===== config.mk =====
export PLATFORM = ihp-sg13g2
export DESIGN_NAME = m68k_bus_master
export DESIGN_NICKNAME = d
export VERILOG_FILES = /design/src/rtl/m68k_bus_master.sv
export SDC_FILE = /design/constraint.sdc
export NUM_CORES = 1
export LEC_CHECK = 0
export BUFFER_PORTS_ARGS = -buffer_cell sg13g2_buf_4
export CORE_MARGIN = 20
export CORE_UTILIZATION = 55
export CTS_BUF_LIST = sg13g2_buf_8 sg13g2_buf_16
export CTS_CLUSTER_SIZE = 8
export DETAILED_ROUTE_END_ITERATION = 12
export PLACE_DENSITY_LB_ADDON = 0.12
export SLEW_MARGIN = 10
export SYNTH_ARGS = -nofsm -noshare
export SYNTH_HDL_FRONTEND = slang
export SYNTH_SLANG_ARGS = --single-unit

===== constraint.sdc =====
create_clock -name sys_clk -period 6.1 [get_ports sys_clk]
set_input_delay 0.915 -clock sys_clk [delete_from_list [all_inputs] [get_ports sys_clk]]
set_output_delay 0.915 -clock sys_clk [all_outputs]
set_load 0.005 [all_outputs]

===== src/rtl/m68k_bus_master.sv =====
// m68k_bus_master: 68000 bus-cycle engine; runs byte/word/long requests as word cycles timed by CLK_7M strobes.
// One request at a time; longwords split into two word cycles; BERR/timeout aborts reported via rsp_status.
module m68k_bus_master #(
    parameter int ADDR_WIDTH   = 24,
    parameter int TIMEOUT_CLKS = 64,
    parameter int TCW          = (TIMEOUT_CLKS < 1) ? 1 : $clog2(TIMEOUT_CLKS + 1)
) (
    input  logic                  sys_clk,
    input  logic                  sys_rst,
    input  logic                  mc_clk_rising,
    input  logic                  mc_clk_falling,
    input  logic                  req_valid,
    output logic                  req_ready,
    input  logic [ADDR_WIDTH-1:0] req_addr,
    input  logic [1:0]            req_size,
    input  logic                  req_read,
    input  logic [2:0]            req_fc,
    input  logic [31:0]           req_wdata,
    output logic                  rsp_valid,
    output logic [31:0]           rsp_rdata,
    output logic [1:0]            rsp_status,
    output logic                  busy,
    input  logic                  dtack_n,
    input  logic                  berr_n,
    input  logic [15:0]           d_in,
    output logic [ADDR_WIDTH-2:0] a_out,
    output logic [2:0]            fc_out,
    output logic [15:0]           d_out,
    output logic                  a_oe,
    output logic                  fc_oe,
    output logic                  d_oe,
    output logic                  as_oe,
    output logic                  uds_oe,
    output logic                  lds_oe,
    output logic                  rw_oe
);
    localparam int AW1 = ADDR_WIDTH - 1;
    localparam logic [TCW-1:0] TLIM = TCW'((TIMEOUT_CLKS == 0) ? 0 : TIMEOUT_CLKS - 1);

    typedef enum logic [3:0] {IDLE, S1, S2, S3, S4, S5, S6, S7, ABT} state_t;

    state_t         state;
    logic [AW1-1:0] wa;
    logic           a0, rd, half;
    logic [1:0]     size, code;
    logic [2:0]     fc;
    logic [31:0]    wd;
    logic [TCW-1:0] tcnt;
    logic           fall, legal, uds_l, lds_l;

    // rising wins if both strobes ever coincide
    assign fall      = mc_clk_falling && !mc_clk_rising;
    assign legal     = (req_size != 2'd3) && !(req_size != 2'd0 && req_addr[0]);
    assign uds_l     = (size != 2'd0) || !a0;
    assign lds_l     = (size != 2'd0) || a0;
    assign req_ready = (state == IDLE) && !sys_rst;
    assign a_out     = wa;
    assign fc_out    = fc;
    assign d_out     = (size == 2'd0) ? {wd[7:0], wd[7:0]} : (size == 2'd2 && !half) ? wd[31:16] : wd[15:0];

    always_ff @(posedge sys_clk or posedge sys_rst) begin
        if (sys_rst) begin
            state <= IDLE;
            {a_oe, fc_oe, d_oe, as_oe, uds_oe, lds_oe, rw_oe} <= '0;
            rsp_valid  <= 1'b0;
            rsp_status <= 2'd0;
            rsp_rdata  <= '0;
            busy       <= 1'b0;
            wa         <= '0;
            a0         <= 1'b0;
            rd         <= 1'b0;
            half       <= 1'b0;
            size       <= 2'd0;
            code       <= 2'd0;
            fc         <= 3'd0;
            wd         <= '0;
            tcnt       <= '0;
        end else begin
            rsp_valid <= 1'b0;
            case (state)
                IDLE: if (req_valid) begin
                    wa   <= req_addr[ADDR_WIDTH-1:1];
                    a0   <= req_addr[0];
                    size <= req_size;
                    rd   <= req_read;
                    fc   <= req_fc;
                    wd   <= req_wdata;
                    half <= 1'b0;
                    if (legal) begin
                        state <= S1;
                        busy  <= 1'b1;
                        a_oe  <= 1'b1;
                        fc_oe <= 1'b1;
                    end else begin
                        rsp_valid  <= 1'b1;
                        rsp_status <= 2'd3;
                    end
                end
                S1: if (mc_clk_rising) begin
                    as_oe  <= 1'b1;
                    rw_oe  <= !rd;
                    uds_oe <= rd && uds_l;
                    lds_oe <= rd && lds_l;
                    state  <= S2;
                end
                S2: if (fall) begin
                    d_oe  <= !rd;
                    state <= S3;
                end
                S3: if (mc_clk_rising) begin
                    uds_oe <= uds_l;
                    lds_oe <= lds_l;
                    tcnt   <= '0;
                    state  <= S4;
                end
                S4: if (fall) begin
                    // BERR outranks DTACK; timeout only when neither is present
                    if (!berr_n || (TIMEOUT_CLKS != 0 && dtack_n && tcnt == TLIM)) begin
                        {as_oe, uds_oe, lds_oe, d_oe} <= '0;
                        code  <= berr_n ? 2'd2 : 2'd1;
                        state <= ABT;
                    end else if (!dtack_n) state <= S5;
                    else tcnt <= tcnt + TCW'(1);
                end
                S5: if (mc_clk_rising) state <= S6;
                S6: if (fall) begin
                    if (rd) rsp_rdata <= (size == 2'd2) ? (half ? {rsp_rdata[31:16], d_in} : {d_in, 16'h0000}) :
                                         (size == 2'd1) ? {16'h0000, d_in} : {24'h0, a0 ? d_in[7:0] : d_in[15:8]};
                    {as_oe, uds_oe, lds_oe} <= '0;
                    state <= S7;
                end
                S7: if (mc_clk_rising) begin
                    d_oe  <= 1'b0;
                    rw_oe <= 1'b0;
                    if (size == 2'd2 && !half) begin
                        half  <= 1'b1;
                        wa    <= wa + AW1'(1);
                        state <= S1;
                    end else begin
                        a_oe       <= 1'b0;
                        fc_oe      <= 1'b0;
                        rsp_valid  <= 1'b1;
                        rsp_status <= 2'd0;
                        busy       <= 1'b0;
                        state      <= IDLE;
                    end
                end
                ABT: if (mc_clk_rising) begin
                    a_oe       <= 1'b0;
                    fc_oe      <= 1'b0;
                    rw_oe      <= 1'b0;
                    rsp_valid  <= 1'b1;
                    rsp_status <= code;
                    busy       <= 1'b0;
                    state      <= IDLE;
                end
                default: state <= IDLE;
            endcase
        end
    end
endmodule

# Word level (Yosys, flattened, before mapping)
# Cells that the tools add are included.
# totals
register_bits	117
in_bits	85
output_inout_bits	86
# classes
reduce_logical	43
eq_ne	31
add_sub_neg	2
muxes	67
# op_table
cell	count
$mux W23	3
$mux W32	2
$mux W16	3
$mux W4	12
$pmux W23 S2	1
$ne A2 B2 Y1 const B	18
$pmux W4 S9	1
$mux W7	4
$mux W1	24
$add A23 B1 Y23 const B	1
$reduce_and A6 Y1	3
$eq A4 B3 Y1 const B	4
$reduce_and A5 Y1	3
$pmux W7 S2	1
$mux W2	6
$pmux W1 S3	4
$reduce_and A11 Y1	1
$reduce_bool A2 Y1	5
$reduce_and A3 Y1	3
$reduce_bool A3 Y1	3
$eq A4 B2 Y1 const B	2
$logic_and A1 B1 Y1	8
$mux W8	1
$pmux W1 S4	2
other kinds (18)	28

# Depth between registers and ports, before layout
# logic_depth
ltp_word	7
mapped_depth	9
ltp_nobuf	5

# Worst setup path before layout
# Ideal clock, no wire load.
# synth_timing
path_type	input -> output
start	input port sys_rst
end	output port req_ready
t_arrival_ps	974
setup_slack_ps	4211
cell_stages	1
required_ps	5185
path_buffers	0
cell_sequence	nor2_1
# synth_between
elab_chain_len	2
# synth_lines
item	line_no	text
from (decl)	9	input logic sys_rst,
$logic_not A1 Y1 (no source line)	--	
$logic_and A1 B1 Y1	56	assign req_ready = (state == IDLE) && !sys_rst;
to (decl)	13	output logic req_ready,
# Every way passes these cells.

# Worst setup path after layout
# layout_timing
start	register size[1]
end	output port d_out[4]
# layout_between
elab_chain_len	4
elab_cells_between_ends	5
cone_classes	1 x eq/ne; 2 x mux; 2 x reduce/logical
# layout_lines
item	line_no	text
from (decl)	45	logic [1:0] size, code;
from (signal assigned)	84	size <= req_size;
$eq A2 B2 Y1	59	assign d_out = (size == 2'd0) ? {wd[7:0], wd[7:0]} : (size == 2'd2 && !half) ? wd[31:16] : wd[15:0];
$logic_and A1 B1 Y1	59	
$mux W16	59	
$mux W16 (*)	59	
to (decl)	28	output logic [15:0] d_out,
# Mark *: on every way between the ends. The rest lies on a longest branch, timed or not.

==> metrics.md <==
| Metric | Value |
|---|---|
| Cell Rows | `36` |
| Wirelength per Cell | `between 30 and 40 um` |
| Count of nets left with antenna violations after detail routing | `0` |
| Time the final worst path needs with I/O delays and setup | `2.40 ns` |
| Final setup violation count | `0` |
| TritonCTS Buffers | `between 40 and 50` |
| Worst-case headroom to the max-slew limit | `83.2%` |
| GR Overflow Total | `0` |
| Number of hold violations in the final report | `0` |
| Worst IR Drop VDD | `6.74 mV` |
| Post-synthesis share of cell area spent on and, or, nand and nor gates | `roughly 15%` |
| Setup_tns | `0 ns` |
| First-pass GRT wire length | `a little under 40 mm` |
| Relative contribution of the clock network to total power | `28.1%` |
| Clock tree from TritonCTS | `built` |
| Layout Nets | `933` |
| Starting density of the core | `57.2%` |
| Length of the first detailed-routing pass in iterations | `4` |
| Inserted Diodes | `0` |
| Path class of the lowest-slack min-delay path | `reg2reg` |
| Post-route DRC violation count | `0` |
| Input/output buffers | `170` |
| Maximum level of the CTS H-tree | `5` |
| Post-synth design cell area | `11,000 um2` |
| Type of element capturing the critical path | `output pin` |
| Part of the total power dissipated in combinational logic | `27.8%` |
| Xor and xnor area share after synthesis | `1.33%` |
| Synth Instances | `615` |
| Via count | `5,474` |
| Crit start category | `flip-flop` |
| Dominant combinational cell family by area after synthesis | `simple AND/OR/NAND/NOR gates` |
| Avg Synthesized Cell Area | `~18 um2` |
| Register clock-pin slew on the reported worst setup and hold paths | `0.02 ns` |
| Number of register bits inferred by synthesis | `117` |
| Proportion of power drawn by flip-flops and latches | `between 40% and 50%` |
| Result of the run | `complete, but fails checks` |
| Compound-Gate Fraction of Synth Area | `14.2%` |
| Proportion of synthesized area in mux cells | `9.28%` |
| Pint | `2.88 mW` |
| Initial antenna violation count | `0` |
| Cts repair resizes | `0` |
| Number of violations reported at the end of detailed-routing iteration 0 | `327` |
| Slew @ Worst Pin | `between 0.4 and 0.5 ns` |
| Via count of the first global-routing pass | `5,701` |
| Clock Tree Buf Depth | `3` |
| DIE HEIGHT | `181 um` |
| Multi-input gate area | `4410 um2` |
| Most frequent cells in the layout | `sg13g2_buf_4, sg13g2_dfrbpq_1, sg13g2_inv_1` |
| Clock tree sinks | `117` |
| Power per cell area | `between 200 and 300 nW/um2` |
| Critical path class | `reg2out` |
| Worst path setup slack after routing | `about 3.7 ns` |
| HPWL Detailed | `19.8 mm` |
| Horizontal die dimension | `181 um` |
| Max-slew violations | `0` |
| Max-fanout violation count | `1` |
| Lkg Pwr | `approximately 420 nW` |
| Fraction of the yosys area taken by sequential cells | `52.3%` |
| Number of warnings issued by yosys | `1` |
| Proportion of layout cells with a drive suffix above 1 | `between 20% and 30%` |
| Synthesized netlist net count | `700` |
| Cell variety after synth | `35` |
| Crit share post-route | `39.4%` |
| Most common library cell in the layout ignoring fill and taps | `sg13g2_buf_4` |
| Minimum hold slack | `between 0.2 and 0.3 ns` |
| Post-place setup slack | `just under 4 ns` |
| Area growth, synth to finish | `35.6%` |
| Area of the core region | `around 19,000 um2` |
| Total routing resource utilization after global routing | `10.5%` |
| Maximum fanout along the worst path | `8` |
| Tap cell count | `0` |
| Final weighted congestion in routability-driven placement | `0.612` |
| Detailed Route WL | `25.8 mm` |
| Achievable Freq | `416 MHz` |
| Insertion delay to the later sink of the worst-skew pair | `0.36 ns` |
| Switching component of the power | `between 0.9 and 1 mW` |
| Fraction of power spent switching nets | `25.2%` |
| Largest net degree at the start of global routing | `17` |
| Combined flip-flop and latch cell area | `about 5700 um2` |
| # Max-Cap Violations | `0` |
| Violations in the final reports | `max-fanout violations` |
| Root Buffer Master | `sg13g2_buf_8` |
| Filler Cells Inserted | `between 700 and 800` |
| RSZ-0062 raised after global routing | `false` |
| Number of buffers inserted by post-CTS setup repair | `0` |
| Worst clock skew | `0.0109 ns` |
| Cts hold-fix bufs | `0` |
| Overall Power | `3.85 mW` |
| Number of primary I/O pins | `171` |
| Die outline area | `32,800 um2` |
| Via density per instance | `between 6 and 7` |
| Crit path arrival time | `approximately 1.5 ns` |
| CP Data Required Time | `~5.2 ns` |
-- cell families (layout without fill, tap and decap cells) --
| kind of cell | Yosys count | in the layout |
|---|---|---|
| AND/OR/NAND/NOR | 182 | 182 |
| XOR/XNOR | 10 | 10 |
| buffers and inverters | 95 | 337 |
| AO/OA/AOI/OAI | 155 | 155 |
| flip-flops | 117 | 117 |
| multiplexers | 56 | 56 |
-- cell type report --
type / instances / share of cell area, %
Clock buffer: 49 / 10.1
Inverter: 52 / 1.92
Clock inverter: 11 / 0.403
Timing Repair Buffer: 225 / 19.3
Sequential cell: 117 / 38.6
Multi-Input combinational cell: 403 / 29.7
-- power by group through the flow --
stage,clock (mW),sequential (mW),combinational [mW]
6_report,1.08,1.70,1.07
5_1_grt,1.12,1.73,1.17
4_1_cts,1.09,1.69,1.07
3_5_place_dp,0,1.70,1.06
3_3_place_gp,0,1.69,1.03
2_1_floorplan,0,1.64,0.612
-- critical path, cell delays in order, from the launching register on --
cell	delay, ns
sg13g2_dfrbpq_1	0.23
sg13g2_nor2b_1	0.18
sg13g2_and2_1	0.14
sg13g2_buf_1	0.27
sg13g2_mux2_1	0.24
sg13g2_buf_4	0.08
-- metal layers --
metal / vias to the layer above / wire, um / GRT usage (%)
Metal5: - / 0 / 0
Metal3: 180 / 11900 / 16.9
Metal1: 2736 / - / -
Metal4: 0 / 921 / 0.204
Metal2: 2558 / 13000 / 26.1
-- sequential cells by signal, summed over array words and instances (netlist names), 2 cells and up --
register and count:
rsp_status 2, rsp_rdata 32, code 2, fc_out 3, wd 32, state 4
a_out 23, tcnt 7, size 2
-- per-stage QoR --
| stage | util [%] | cells | instance area (um2) |
|---|---|---|---|
| floorplan | - | 615 | 11000 |
| finish | 77.6 | 857 | 14900 |
| global route | 77.6 | 857 | 14900 |
| global placement | 69.5 | 797 | 13300 |
| CTS | 77.6 | 857 | 14900 |
| detailed placement | 69.5 | 797 | 13300 |
-- worst paths after layout --
kind	start	to	slack, ns	cells after the start
min reg2reg	rsp_rdata[1]	rsp_rdata[1]	0.29	2
max reg2reg	state[0]	wd[16]	4.25	7
min	rsp_rdata[1]	rsp_rdata[1]	0.29	2
min in group asynchronous	sys_rst	a_out[19]	0.86	2
max	size[1]	d_out[4]	3.70	5
max in group asynchronous	sys_rst	wd[4]	4.26	6
-- synth_stat cells --
cell	count	area, um2
sg13g2_o21ai_1	56	508
sg13g2_or4_1	3	43.5
sg13g2_a21oi_1	40	363
sg13g2_a21o_1	10	127
sg13g2_or3_1	4	50.8
sg13g2_nand2_2	1	10.9
sg13g2_a21oi_2	2	29.0
sg13g2_buf_1	8	58.1
sg13g2_inv_1	51	278
sg13g2_and2_1	10	90.7
sg13g2_nand2b_1	5	45.4
sg13g2_nor2b_2	1	12.7
sg13g2_buf_8	7	165
sg13g2_mux2_1	56	1020
sg13g2_dfrbpq_1	117	5730
sg13g2_a221oi_1	6	87.1
sg13g2_inv_2	1	7.26
sg13g2_and4_1	3	43.5
sg13g2_nand3_1	20	181
sg13g2_buf_4	9	131
sg13g2_nor4_2	5	109
sg13g2_nand4_1	13	142
sg13g2_nor2_1	27	196
sg13g2_xnor2_1	10	145
sg13g2_nor4_1	4	43.5
sg13g2_nor2_2	4	43.5
sg13g2_nor3_2	2	32.7
sg13g2_or2_1	3	27.2
sg13g2_nand3b_1	1	12.7
sg13g2_buf_2	19	172
sg13g2_a22oi_1	41	445
sg13g2_nor2b_1	8	72.6
sg13g2_nand2_1	50	363
sg13g2_and3_1	2	25.4
sg13g2_nor3_1	16	145
Note: power is estimated with default switching activity, not from simulation.
